## src/rtl/lp_calc_pkg.sv

```systemverilog
// Shared definitions for the low-power calculator: opcodes, host FSM states, request bundle.
package lp_calc_pkg;

    localparam logic [1:0] OP_ADD = 2'b00;
    localparam logic [1:0] OP_SUB = 2'b01;
    localparam logic [1:0] OP_MUL = 2'b10;
    localparam logic [1:0] OP_AND = 2'b11;

    localparam int RESULT_LAT_DEF = 3;

    typedef enum logic [1:0] {
        ST_IDLE = 2'd0,
        ST_HIT  = 2'd1,
        ST_WAIT = 2'd2,
        ST_RESP = 2'd3
    } host_state_e;

    typedef struct packed {
        logic [3:0] a;
        logic [3:0] b;
        logic [1:0] op;
    } calc_req_t;

endpackage

```

## src/rtl/lp_calc_host_wait_ctr.sv

```systemverilog
// Loadable down-counter timing the core's result latency.
module lp_calc_host_wait_ctr #(
    parameter int W = 2
) (
    input  logic         clk,
    input  logic         reset,
    input  logic         load,
    input  logic [W-1:0] val,
    output logic         zero
);

    logic [W-1:0] cnt_q;

    always_ff @(posedge clk) begin
        if (reset)
            cnt_q <= '0;
        else if (load)
            cnt_q <= val;
        else if (cnt_q != '0)
            cnt_q <= cnt_q - 1'b1;
    end

    // Asserted in the cycle whose closing edge takes the count to zero.
    assign zero = (cnt_q == W'(1));

endmodule

```

## src/rtl/lp_calc_host.sv

```systemverilog
// Request/response front end for the calculator core with a one-entry result cache.
module lp_calc_host
    import lp_calc_pkg::*;
#(
    parameter int RESULT_LAT = RESULT_LAT_DEF,
    parameter int HIT_CNT_W  = 16
) (
    input  logic                 clk,
    input  logic                 reset,
    input  logic                 req_valid,
    output logic                 req_ready,
    input  logic [3:0]           req_a,
    input  logic [3:0]           req_b,
    input  logic [1:0]           req_op,
    output logic [3:0]           calc_a,
    output logic [3:0]           calc_b,
    output logic [1:0]           calc_op,
    input  logic [7:0]           calc_result,
    output logic                 rsp_valid,
    input  logic                 rsp_ready,
    output logic [7:0]           rsp_result,
    output logic                 rsp_cached,
    output logic                 busy,
    output logic [HIT_CNT_W-1:0] hit_count
);

    localparam int CW = $clog2(RESULT_LAT + 1);

    host_state_e          state_q;
    calc_req_t            calc_q;
    logic [7:0]           cache_q;
    logic                 have_result_q;
    logic                 rsp_valid_q;
    logic [7:0]           rsp_result_q;
    logic                 rsp_cached_q;
    logic [HIT_CNT_W-1:0] hit_cnt_q;

    calc_req_t req_in;
    logic      accept;
    logic      is_hit;
    logic      ctr_load;
    logic      ctr_zero;

    assign req_in   = '{a: req_a, b: req_b, op: req_op};
    assign accept   = req_valid && (state_q == ST_IDLE);
    // All 10 operand bits take part; the pins themselves are the cache tag.
    assign is_hit   = have_result_q && (req_in == calc_q);
    assign ctr_load = accept && !is_hit;

    lp_calc_host_wait_ctr #(.W(CW)) u_wait_ctr (
        .clk   (clk),
        .reset (reset),
        .load  (ctr_load),
        .val   (CW'(RESULT_LAT)),
        .zero  (ctr_zero)
    );

    always_ff @(posedge clk) begin
        if (reset) begin
            state_q       <= ST_IDLE;
            calc_q        <= '0;
            cache_q       <= '0;
            have_result_q <= 1'b0;
            rsp_valid_q   <= 1'b0;
            rsp_result_q  <= '0;
            rsp_cached_q  <= 1'b0;
            hit_cnt_q     <= '0;
        end else begin
            case (state_q)
                ST_IDLE: begin
                    if (accept) begin
                        if (is_hit) begin
                            state_q <= ST_HIT;
                        end else begin
                            calc_q  <= req_in;
                            state_q <= ST_WAIT;
                        end
                    end
                end
                ST_HIT: begin
                    rsp_result_q <= cache_q;
                    rsp_cached_q <= 1'b1;
                    rsp_valid_q  <= 1'b1;
                    if (hit_cnt_q != '1)
                        hit_cnt_q <= hit_cnt_q + 1'b1;
                    state_q <= ST_RESP;
                end
                ST_WAIT: begin
                    if (ctr_zero) begin
                        cache_q       <= calc_result;
                        rsp_result_q  <= calc_result;
                        rsp_cached_q  <= 1'b0;
                        have_result_q <= 1'b1;
                        rsp_valid_q   <= 1'b1;
                        state_q       <= ST_RESP;
                    end
                end
                ST_RESP: begin
                    if (rsp_ready) begin
                        rsp_valid_q <= 1'b0;
                        state_q     <= ST_IDLE;
                    end
                end
                default: state_q <= ST_IDLE;
            endcase
        end
    end

    assign req_ready  = (state_q == ST_IDLE);
    assign busy       = (state_q != ST_IDLE);
    assign calc_a     = calc_q.a;
    assign calc_b     = calc_q.b;
    assign calc_op    = calc_q.op;
    assign rsp_valid  = rsp_valid_q;
    assign rsp_result = rsp_result_q;
    assign rsp_cached = rsp_cached_q;
    assign hit_count  = hit_cnt_q;

endmodule

```

## config.mk

```make
export PLATFORM = ihp-sg13g2
export DESIGN_NAME = lp_calc_host
export DESIGN_NICKNAME = d
export VERILOG_FILES = /design/src/rtl/lp_calc_pkg.sv /design/src/rtl/lp_calc_host_wait_ctr.sv /design/src/rtl/lp_calc_host.sv
export SDC_FILE = /design/constraint.sdc
export NUM_CORES = 1
export LEC_CHECK = 0
export ABC_AREA = 0
export BUFFER_PORTS_ARGS = -buffer_cell sg13g2_buf_2
export CORE_MARGIN = 24
export CORE_UTILIZATION = 55
export DETAILED_ROUTE_END_ITERATION = 7
export GPL_ROUTABILITY_DRIVEN = 1
export PLACE_DENSITY = 0.8
export SLEW_MARGIN = 10
export SYNTH_ARGS = -nofsm -noshare
export SYNTH_HDL_FRONTEND = slang
export SYNTH_SLANG_ARGS = --single-unit
```

## constraint.sdc

```tcl
create_clock -name clk -period 1.93 [get_ports clk]
set_input_delay 0.386 -clock clk [delete_from_list [all_inputs] [get_ports clk]]
set_output_delay 0.386 -clock clk [all_outputs]
set_load 0.01 [all_outputs]
```

# --- Yosys cells after proc, flatten, opt, wreduce, memory -nomap -nowiden ---
# Index checks and enable logic that the tools add are counted.
totals:
  regBits: 49
  latch_bits: 0
  mem_bits_rw: 0
  romBits: 0
  input_bits: 22
  output_inout_bits: 38
  wordCells: 53
  mem_count: 0
op_classes:
  addsub: 2
  mul: 0
  div_mod_pow: 0
  n_lt_le_gt_ge: 0
  n_eq_ne: 9
  shift: 0
  mux: 14
  bitwise: 1
  reduce_logical: 16
ops:
  columns: ["op", "count"]
  rows:
  - ["adder 16 x 1 -> 16 bit, second input constant", 1]
  - ["inequality test 16 bit, second input constant", 1]
  - ["one-hot mux 8 bit (2 select lines)", 1]
  - ["2-to-1 mux 2 bit", 6]
  - ["== test 10 bit", 1]
  - ["AND reduction 3 bit", 3]
  - ["2-to-1 mux 8 bit", 1]
  - ["one-hot mux 2 bit (4 select lines)", 1]
  - ["nonzero test 2 bit", 4]
  - ["AND reduction 2 bit", 3]
  - ["== test 2 x 1 -> 1 bit, second input constant", 2]
  - ["== test 2 bit, second input constant", 2]
  - ["inequality test 2 bit, second input constant", 2]
  - ["logical AND 1 bit", 3]
  - ["2-to-1 mux 1 bit", 3]
  - ["one-hot mux 1 bit (3 select lines)", 1]
  - ["nonzero test 3 bit", 1]
  - ["zero test 2 bit", 1]
  - ["inequality test 2 x 1 -> 1 bit, second input constant", 1]
  - ["one-hot mux 1 bit (2 select lines)", 1]
  - ["subtractor 2 x 1 -> 2 bit, second input constant", 1]
  - ["zero test 1 bit", 1]
  - ["inverter 1 bit", 1]

# --- Longest topological paths before layout ---
# Gate-level depths: netlist (run 1).
logic_depth:
  word_depth: 5
  mapped_depth: 7
  depth_no_buf: 5

# --- Modules after synthesis ---
# Synthesis (run 1) repeated with hierarchy kept, for this count alone.
hier_totals:
  cells_unflattened: 263
  hier_area_um2: 4599.5
by_module_without_submodules:
  columns: ["mod", "n_inst", "cells_each", "area_per_inst_um2", "seq_area_each_um2"]
  rows:
  - ["lp_calc_host", 1, 252, 4416.2, 2302.5]
  - ["lp_calc_host_wait_ctr", 1, 11, 183.3, 98.0]

# --- Least setup slack after synthesis (run 1) ---
# Ideal clock, no wire load.
synth_path:
  path_kind: "in2reg"
  startpoint: "input req_a[2]"
  endpoint: "register calc_q, in the netlist calc_a[2]"
  setup_ns: 0.118
  t_arrival_ns: 1.119
  required_time_ns: 1.812
  slack_ns: 0.693
  cell_stages: 6
  path_buffers: 1
  path_cell_list: "xor2_1 nor4_2 nand3_1 and3_1 buf_4 mux2_1"
synth_between:
  elab_chain_len: 4
synth_lines:
  columns: ["item", "line_no", "text"]
  rows:
  - ["start, declared", "lp_calc_host.sv:12", "input logic [3:0] req_a,"]
  - ["== test 10 bit", "lp_calc_host.sv:47", "assign is_hit = have_result_q && (req_in == calc_q);"]
  - ["logical AND 1 bit", "lp_calc_host.sv:47", null]
  - ["inverter 1 bit (no line)", null, null]
  - ["AND reduction 3 bit (no line)", null, null]
  - ["end signal, assigned", "lp_calc_host.sv:75", "calc_q <= req_in;"]
  - ["end, declared", "lp_calc_host.sv:30", "calc_req_t calc_q;"]
# Parallel ways exist; a longest one is shown, timed or not.
# A chain may end at the register's enable or synchronous reset.

# --- Worst setup path in the final report (run 1) ---
layout_path:
  startpoint: "input req_a[2]"
  endpoint: "register calc_q, in the netlist calc_b[2]"
layout_between:
  elab_chain_len: 4
layout_lines:
  columns: ["item", "line_no"]
  rows:
  - ["== test 10 bit", "lp_calc_host.sv:47"]
  - ["logical AND 1 bit", "lp_calc_host.sv:47"]
  - ["inverter 1 bit (no line)", null]
  - ["AND reduction 3 bit (no line)", null]
# No other way between the ends.

==> qor.yml, run 1 <==
detailed_routing:
  wire_per_inst_um: 21.22
  dr.pass1.iters: 4
  vias: 2063
  wl_metal4_um: 165
  routed_via_density: 5.263
  wirelength_um: 8317
  route.detailed.drc: 0
  wl_metal3_um: 3731
  ant_nets: 0
  drt_iter0_drc: 183
  drt-metal2-wl_um: 4420
logic_synthesis:
  synthSimpleGateAreaFrac_pct: 25.76
  synth_compound_area_share_pct: 7.518
  yosysSeqAreaShare_pct: 51.80
  synth_comb_area_leader: "simple AND/OR/NAND/NOR gates"
  synthXorXnorAreaFrac_pct: 5.638
  synth_seq_cells: 49
  netlist_area_um2: 4634
  post_synth.cell_area_avg_um2: 17.55
  synth_cell_types: 28
  yosysWarnings: 1
  synthMuxAreaShare_pct: 5.090
  syn_inst: 264
pwr:
  pwr-share-comb_pct: 10.4
  p_sw_w: 0.0003595
  internal_power_w: 0.001720
  powerDensity_nw_per_um2: 367.4
  p_sw_share_pct: 17.29
  leakage_nw: 169.3
  pwr-share-clk_pct: 19.5
  vdd_drop_max_v: 0.002567
  pwr-share-seq_pct: 70.1
critical_path:
  worstSetupPathType: "input port to flop"
  critPathMaxFanout: 8
  cp.arrival_ns: 1.43
  cpLargestDelayFamily: "simple AND/OR/NAND/NOR gates"
  path_cells: "buf_2 -> xor2_1 -> nor4_2 -> nand3_1 -> and3_1 -> buf_1 -> mux2_1"
  crit_path_start_kind: "input port"
  critPathCaptureType: "flop"
  reg2reg_depth: 6
  max_stage_delay_ns: 0.20
  worstPathRequired_ns: 2.04
  critPathBufInv: 2
  crit_cells: 7
  slowest_stage: "buf_1"
placed_design:
  dp.cells: 376
  port_buffers: 59
  hpwl_um: 6851
  dpl-instance-area_um2: 5490
  place_congestion: 0.5232
  pre_cts_slack_ns: 0.3810
floorplanning:
  initial_core_util_pct: 58.14
  taps: 0
  fp.dieW_um: 139.8
  coreArea_um2: 7971
  boundaryPins: 60
  die_area_um2: 19540
  die_h_um: 139.8
  rows: 23
timing:
  fin_skew_ns: 0.005132
  final-hold-violation-count: 0
  post-route-period-util_pct: 68.25
  finalCriticalPeriod_ns: 1.317
  fin_ws_ns: 0.6127
  rsz0062_at_grt: "no"
  slew_headroom_pct: 87.26
  whs_ns: 0.3023
  final.setup.tns_ns: 0
  drv_fanout: 0
  fmax_mhz: 759.1
  worstMarginPinSlew_ns: 0.3195
  setup-violations-final: 0
  slew_viol_final: 0
global_route:
  grt.total_usage_pct: 6.110
  antenna_found_initial: 0
  grt_overflow: 0
  grt_first_pass_wirelength_um: 13220
  grt_max_degree: 9
  grt_pass1_vias: 2155
final_layout:
  fin_cells: 392
  fin_nets: 409
  final_area_um2: 5659
  final_cell_mix: "59 x buf_2, 49 x dfrbpq_1, 49 x tiehi"
  drive_above_1_share_pct: 18.37
  final_common_cell: "buf_2"
  diodes: 0
  area_growth_pct: 22.12
clocking:
  cts_setup_buffers: 0
  cts_buffers: 9
  ctsHoldBuffers: 0
  clk_pin_slew_ns: 0.05
  cts_resized: 0
  clockBufferDepth: 2
  cts_root_buffer: "buf_4"
  clk_latency_ns: 0.23
  htreeDepth: 3
  cts_tree: "done"
  cts_sinks: 49
worst_hold_path:
  hold_path_class: "flop to flop"
  hold_depth: 2
status:
  status: "completed"
run:
  max_cap_violations: 0
-- synth_stat cells (all sizes together) --
cell	n	area (µm²)
a21oi	21	190.5
a221oi	9	130.6
and2	4	36.29
and3	5	63.50
and4	3	43.55
buf	14	165.1
dfrbpq	49	2400
inv	4	21.77
mux2	13	235.9
nand2	26	192.3
nand2b	2	18.14
nand3	7	63.50
nand3b	1	12.70
nand4	8	87.09
nor2	23	166.9
nor2b	36	330.2
nor3	15	136.1
nor4	2	43.55
o21ai	3	27.22
tiehi	1	7.258
xnor2	2	29.03
xor2	16	232.2
-- kinds of logic after synthesis --
group | count (synthesis)
other | 1
multiplexers | 13
AO/OA/AOI/OAI | 33
XOR/XNOR | 18
AND/OR/NAND/NOR | 132
flip-flops | 49
buffers and inverters | 18
-- power by group through the flow --
stage,logic (W),registers (W),clock network [W]
after floorplan,0.000137,0.00148,0
after CTS,0.000217,0.00146,0.000421
final,0.000216,0.00146,0.000406
after global routing,0.000241,0.00146,0.000466
after detailed placement,0.000216,0.00148,0
after global placement,0.000213,0.00148,0
-- metal layers --
layer / track usage [%] / share of wire (%) / vias to the layer above
Metal3: 9.725 / 45 / 35
Metal5: 0 / 0 / -
Metal4: 0 / 2.0 / 0
Metal1: - / - / 1145
Metal2: 15.35 / 53 / 883
-- metrics by stage --
stage / utilization (%) / power (W)
final: 71.00 / 0.002079
after global routing: 71.00 / 0.002168
after CTS: 71.00 / 0.002096
after detailed placement: 68.88 / 0.001694
after global placement: 68.88 / 0.001688
after floorplan: - / 0.001618
-- layout make-up --
cell class / count / area [µm²]
Clock buffer: 9 / 130.6
Clock inverter: 7 / 38.10
Fill cell: 387 / 2312
Inverter: 4 / 21.77
Multi-Input combinational cell: 196 / 2039
Sequential cell: 49 / 2400
Tie cell: 49 / 355.6
Timing Repair Buffer: 78 / 673.1
-- worst min-delay path: stages (launching register included) --
cell and delay, ns:
dfrbpq_1 0.18, nand2_1 0.04, a21oi_1 0.05
-- flip-flops by register name, summed over array words and instances, names as in the netlist --
name	cells
u_wait_ctr.cnt_q	2
calc_a	4
hit_count	16
rsp_result	8
rsp_cached	1
cache_q	8
rsp_valid	1
state_q	2
calc_op	2
calc_b	4
have_result_q	1
-- worst paths after layout --
kind | startpoint | end | slack, ns
max reg2reg | hit_count[0] | hit_count[14] | 0.61
max | req_a[2] | calc_b[2] | 0.61
min | cache_q[2] | cache_q[2] | 0.30
min reg2reg | cache_q[2] | cache_q[2] | 0.30
(Power assumes the default switching activity.)
==> inputs of run 2 (changes only) <==
Settings changed: ABC_AREA 0 to 1, CORE_UTILIZATION 55 to 50, PLACE_DENSITY 0.8 to 0.76.
Clock period 1.93 ns to 1.2 ns, I/O delays scaled along.
==> qor.yml, run 2 <==
placed_design:
  pre_cts_slack_ns: -0.1445  # was 0.3810 ns
  dpl-instance-area_um2: 5879  # was 5490 µm²
  port_buffers: 59  # unchanged
  place_congestion: 0.5109  # was 0.5232
  dp.cells: 472  # was 376
  hpwl_um: 7659  # was 6851 µm
detailed_routing:
  vias: 2627  # was 2063
  ant_nets: 0  # unchanged
  route.detailed.drc: 0  # unchanged
  wire_per_inst_um: 19.88  # was 21.22 µm
  dr.pass1.iters: 4  # unchanged
  routed_via_density: 5.081  # was 5.263
  drt_iter0_drc: 178  # was 183
  wirelength_um: 10280  # was 8317 µm
run:
  max_cap_violations: 0  # unchanged
logic_synthesis:
  synth_cell_types: 28  # unchanged
  post_synth.cell_area_avg_um2: 14.46  # was 17.55 µm²
  netlist_area_um2: 4685  # was 4634 µm²
  yosys_most_used_dff: "dfrbpq_1"  # unchanged
  yosysWarnings: 1  # unchanged
  synth_seq_cells: 49  # unchanged
  syn_inst: 324  # was 264
  yosysTopAreaCell: "dfrbpq_1"  # unchanged
  yosysSeqAreaShare_pct: 51.24  # was 51.80%
  synth.top_cells.by_area: "dfrbpq_1 51%, nor2_1 7.6%, a21oi_1 7.6%"  # was dfrbpq_1 52%, nor2b_1 6.9%, mux2_1 5.1%
  yosysTopAreaCellShare_pct: 51.24  # was 51.80%
  synth_commonest_cells: "49 x dfrbpq_1, 49 x nor2_1, 46 x inv_1, 44 x nand2_1, 39 x a21oi_1"  # was 49 x dfrbpq_1, 35 x nor2b_1, 25 x nand2_1, 23 x nor2_1, 21 x a21oi_1
timing:
  final-hold-violation-count: 0  # unchanged
  slew_viol_final: 0  # unchanged
  fmax_mhz: 692.6
  drv_fanout: 0  # unchanged
  final.setup.tns_ns: -3.689  # was 0 ns
  fin_ws_ns: -0.2438  # was 0.6127 ns
  setup-violations-final: 29  # was 0
  rsz0062_at_grt: "yes"  # was no
  slew_headroom_pct: 90.60  # was 87.26%
  post-route-period-util_pct: 120.3
  fin_skew_ns: 0.007597  # was 0.005132 ns
  worstMarginPinSlew_ns: 0.2358  # was 0.3195 ns
  finalCriticalPeriod_ns: 1.444
clocking:
  ctsHoldBuffers: 0  # unchanged
  cts_sinks: 49  # unchanged
  cts_tree: "done"  # unchanged
  cts_buffers: 9  # unchanged
  cts_root_buffer: "buf_4"  # unchanged
  clockBufferDepth: 2  # unchanged
  htreeDepth: 3  # unchanged
  clk_pin_slew_ns: 0.05  # about the same
  clk_latency_ns: 0.23  # about the same
critical_path:
  crit_start: "hit_count[1]"  # was req_a[2]
  critPathMaxFanout: 4  # was 8
  crit_path_start_kind: "flop"  # was input port
  worstSetupPathType: "flop to flop"  # was input port to flop
  cp.arrival_ns: 1.55  # was 1.43 ns
  worstReg2RegEnd: "hit_count[0]"  # was hit_count[14]
  reg2reg_from: "hit_count[1]"  # was hit_count[0]
  worstPathRequired_ns: 1.31  # was 2.04 ns
  critPathCaptureType: "flop"  # unchanged
  reg2reg_depth: 10  # was 6
  ff2ff_setup_slack_ns: -0.24  # was 0.61 ns
  endpoint: "hit_count[0]"  # was calc_b[2]
floorplanning:
  taps: 0  # unchanged
  coreArea_um2: 8753  # was 7971 µm²
  rows: 24  # was 23
  die_h_um: 144.8  # was 139.8 µm
  initial_core_util_pct: 53.52  # was 58.14%
  die_area_um2: 20970  # was 19540 µm²
  boundaryPins: 60  # unchanged
  fp.dieW_um: 144.8  # was 139.8 µm
final_layout:
  diodes: 0  # unchanged
  largest_reg_flops: 16  # unchanged
  area_growth_pct: 39.12  # was 22.12%
  final_cell_mix: "70 x buf_2, 65 x buf_1, 51 x inv_1"  # was 59 x buf_2, 49 x dfrbpq_1, 49 x tiehi
  final_common_cell: "buf_2"  # unchanged
  fin_nets: 534  # was 409
  final_area_um2: 6517  # was 5659 µm²
  drive_above_1_share_pct: 29.98  # was 18.37%
  fin_cells: 517  # was 392
pwr:
  totalPowerFinal_w: 0.003696  # was 0.002079 W
  internal_power_w: 0.002929  # was 0.001720 W
  p_sw_w: 0.0007659  # was 0.0003595 W
  vdd_drop_max_v: 0.007917  # was 0.002567 V
  powerDensity_nw_per_um2: 567.0  # was 367.4 nW/µm²
  pwr-share-clk_pct: 17.9  # was 19.5%
  pwr-share-seq_pct: 65.8  # was 70.1%
  pwr-share-comb_pct: 16.3  # was 10.4%
  leakage_nw: 175.7  # was 169.3 nW
  p_sw_share_pct: 20.73  # was 17.29%
global_route:
  grt_max_degree: 9  # unchanged
  grt_pass1_vias: 2560  # was 2155
  grt_first_pass_wirelength_um: 15640  # was 13220 µm
  grt.total_usage_pct: 6.463  # was 6.110%
  grt_overflow: 0  # unchanged
  antenna_found_initial: 0  # unchanged
worst_hold_path:
  hold_path_class: "input port to flop"  # was flop to flop
status:
  violations: "setup timing"
  status: "finished, violations left"  # was completed
-- run 2: critical path, stage by stage, from the launching register on --
cell and delay [ns]:
dfrbpq_2 0.20, nand3_1 0.13, nor3_2 0.11, nand4_1 0.20, nor3_2 0.12, nand4_1 0.18, buf_1 0.11, buf_2 0.08
buf_2 0.08, nand3_1 0.05, a21oi_2 0.07
-- run 2: layout make-up --
class	count	area (µm²)
clock buffer	9	130.6
fill	422	2235
inverter	47	261.3
sequential	49	2413
tie	49	355.6
timing repair buffer	140	1225
clock inverter	7	38.10
multi-input combinational	216	2094
-- run 2: power by group through the flow --
stage | Combinational, W | Clock, W | Sequential, W
2_1_floorplan | 0.000265 | 0 | 0.00247
3_3_place_gp | 0.000496 | 0 | 0.00246
3_5_place_dp | 0.000511 | 0 | 0.00246
4_1_cts | 0.000534 | 0.000682 | 0.00243
5_1_grt | 0.000675 | 0.000747 | 0.00244
6_report | 0.000603 | 0.000660 | 0.00243
-- run 2: what timing repair did --
action / CTS / global route
resized for setup: 13 / 47
pin swaps: 9 / 16
endpoints found under the setup margin: 26 / 31
setup buffers: 16 / 14
-- run 2: cells by family after synthesis --
logic type      Yosys count  share of synthesized area [%]
compound gates           67                          13.90
xor+xnor                  4                          1.239
buf+inv                  58                          7.707
flops                    49                          51.24
other cells               1                         0.1549
simple gates            145                          25.76
-- run 2: per-stage QoR --
step / utilization, % / hold slack, ns
2_1_floorplan: - / 0.2691
3_3_place_gp: 67.16 / 0.2794
3_5_place_dp: 67.16 / 0.2876
4_1_cts: 71.10 / 0.1663
5_1_grt: 74.46 / 0.1635
6_report: 74.46 / 0.1824
-- run 2: how the worst min path moves through the flow --
stage / start / to / depth (start not counted)
6_report: reset / calc_b[0] / 2
5_1_grt: reset / calc_b[0] / 2
4_1_cts: reset / calc_b[0] / 2
3_5_place_dp: cache_q[1] / cache_q[1] / 2
3_3_place_gp: cache_q[6] / cache_q[6] / 2
2_1_floorplan: cache_q[3] / cache_q[3] / 2
-- run 2: metal layers --
metal,global-route usage (%),vias up,wire length [µm]
Metal3,9.344,68,3900
Metal4,0,0,420
Metal2,17.46,1142,5956
Metal1,-,1417,-
Metal5,0,-,0
==> inputs of run 3 (changes only) <==
Settings changed: CORE_UTILIZATION 50 to 55, PLACE_DENSITY 0.76 to 0.8.
Clock period 1.2 ns to 1.8 ns, I/O delays scaled along.
==> qor.yml, run 3 (synthesized netlist as in run 2, its figures left out) <==
critical_path:
  critPathCaptureType: "flop"  # unchanged
  path_cells: "nand3_1 -> nor3_2 -> nand4_1 -> nor3_2 -> nand4_1 -> nand2_2 -> buf_2 -> nand2_1 -> nand2_1 -> nor2_2"  # was nand3_1 -> nor3_2 -> nand4_1 -> nor3_2 -> nand4_1 -> buf_1 -> buf_2 -> buf_2 -> nand3_1 -> a21oi_2
  cp.arrival_ns: 1.64  # was 1.55 ns
  crit_start: "hit_count[0]"  # was hit_count[1]
  reg2reg_from: "hit_count[0]"  # was hit_count[1]
  slowest_stage: "nand4_1"  # was dfrbpq_2
  worstSetupPathType: "flop to flop"  # unchanged
  endpoint: "hit_count[8]"  # was hit_count[0]
  worstReg2RegEnd: "hit_count[8]"  # was hit_count[0]
  critPathMaxFanout: 7  # was 4
  reg2reg_depth: 10  # unchanged
  worstPathRequired_ns: 1.91  # was 1.31 ns
  max_stage_delay_ns: 0.24  # was 0.20 ns
  ff2ff_setup_slack_ns: 0.27  # was -0.24 ns
  crit_path_start_kind: "flop"  # unchanged
floorplanning:
  coreArea_um2: 8012  # was 8753 µm²
  fp.dieW_um: 140.3  # was 144.8 µm
  initial_core_util_pct: 58.47  # was 53.52%
  die_area_um2: 19680  # was 20970 µm²
  taps: 0  # unchanged
  boundaryPins: 60  # unchanged
  die_h_um: 140.3  # was 144.8 µm
  rows: 23  # was 24
clocking:
  cts_sinks: 49  # unchanged
  htreeDepth: 3  # unchanged
  clk_latency_ns: 0.23  # about the same
  clockBufferDepth: 2  # unchanged
  cts_setup_buffers: 0  # was 16
  cts_resized: 0  # was 13
  clk_pin_slew_ns: 0.05  # about the same
  cts_tree: "done"  # unchanged
  ctsHoldBuffers: 0  # unchanged
  cts_buffers: 9  # unchanged
  cts_root_buffer: "buf_4"  # unchanged
global_route:
  grt.total_usage_pct: 6.518  # was 6.463%
  antenna_found_initial: 0  # unchanged
  grt_pass1_vias: 2327  # was 2560
  grt_first_pass_wirelength_um: 14350  # was 15640 µm
  grt_overflow: 0  # unchanged
  grt_max_degree: 9  # unchanged
timing:
  post-route-period-util_pct: 84.87  # was 120.3%
  slew_headroom_pct: 90.39  # was 90.60%
  setup-violations-final: 0  # was 29
  slew_viol_final: 0  # unchanged
  worstMarginPinSlew_ns: 0.2409  # was 0.2358 ns
  drv_fanout: 0  # unchanged
  final.setup.tns_ns: 0  # was -3.689 ns
  finalCriticalPeriod_ns: 1.528  # was 1.444 ns
  fmax_mhz: 654.6  # was 692.6 MHz
  final-hold-violation-count: 0  # unchanged
  rsz0062_at_grt: "no"  # was yes
  fin_skew_ns: 0.005120  # was 0.007597 ns
detailed_routing:
  wire_per_inst_um: 19.59  # was 19.88 µm
  dr.pass1.iters: 4  # unchanged
  ant_nets: 0  # unchanged
  wirelength_um: 8972  # was 10280 µm
  route.detailed.drc: 0  # unchanged
  drt_iter0_drc: 169  # was 178
  vias: 2368  # was 2627
  routed_via_density: 5.170  # was 5.081
final_layout:
  fin_nets: 475  # was 534
  fin_cells: 458  # was 517
  final_cell_mix: "61 x buf_2, 53 x inv_1, 49 x nor2_1, 49 x dfrbpq_1, 49 x tiehi"  # was 70 x buf_2, 65 x buf_1, 51 x inv_1
  largest_reg_flops: 16  # unchanged
  final_common_cell: "buf_2"  # unchanged
  drive_above_1_share_pct: 19.87  # was 29.98%
  area_growth_pct: 23.74  # was 39.12%
  diodes: 0  # unchanged
pwr:
  leakage_nw: 164.3  # was 175.7 nW
  powerDensity_nw_per_um2: 408.3  # was 567.0 nW/µm²
  vdd_drop_max_v: 0.006414  # was 0.007917 V
placed_design:
  dp.cells: 442  # was 472
  place_congestion: 0.5201  # was 0.5109
  port_buffers: 59  # unchanged
  hpwl_um: 7325  # was 7659 µm
status:
  status: "completed"  # was finished, violations left
run:
  max_cap_violations: 0  # unchanged
worst_hold_path:
  hold_path_class: "flop to flop"  # was input port to flop
[run 3: changes by cell type in the layout (fill, tap and decap cells not counted), sizes merged]
cell  before  now
buf      149   90
[run 3: power breakdown]
| group | total (W) | internal (W) | switching (W) |
|---|---|---|---|
| clock | 0.000434 | 0.000196 | 0.000238 |
| combinational | 0.000313 | 0.000119 | 0.000193 |
| sequential | 0.00162 | 0.00158 | 0.0000372 |
| total | 0.00237 | 0.00190 | 0.000468 |
[run 3: per-stage QoR]
step	instance area, µm²	setup slack, ns	power [W]	utilization, %	hold slack, ns
floorplan	5033	0.3484	0.001822	-	0.2691
global placement	5628	0.2914	0.001942	70.24	0.2801
detailed placement	5628	0.1944	0.001954	70.24	0.2842
CTS	5797	0.2641	0.002387	72.35	0.2841
global route	5797	0.1357	0.002474	72.35	0.2837
finish	5797	0.2724	0.002367	72.35	0.2962
[run 3: cell type report]
cell class	count	area, µm²
Tie cell	49	355.6
Timing Repair Buffer	81	698.5
Inverter	47	257.6
Clock inverter	7	38.10
Clock buffer	9	130.6
Multi-Input combinational cell	216	1916
Fill cell	399	2215
Sequential cell	49	2400
[run 3: worst min-delay path by stage]
stage,from,cells past startpoint,slack (ns),endpoint
2_1_floorplan,cache_q[3],2,0.27,cache_q[3]
6_report,cache_q[1],2,0.30,cache_q[1]
3_3_place_gp,cache_q[7],2,0.28,cache_q[7]
5_1_grt,reset,2,0.28,hit_count[9]
3_5_place_dp,cache_q[1],2,0.28,cache_q[1]
4_1_cts,reset,2,0.28,hit_count[9]
[run 3: layer usage]
| metal | GRT usage (%) | routed length (µm) | up-vias |
|---|---|---|---|
| Metal1 | - | - | 1302 |
| Metal2 | 17.89 | 5115 | 1016 |
| Metal3 | 9.207 | 3596 | 50 |
| Metal4 | 0 | 260 | 0 |
| Metal5 | 0 | 0 | - |
[run 3: worst max-delay path, delay by kind of cell, from the launching register on]
family                 cells  cell delay [ns]
buffers and inverters      1             0.15
AND/OR/NAND/NOR            9             1.05
flip-flops                 1             0.23
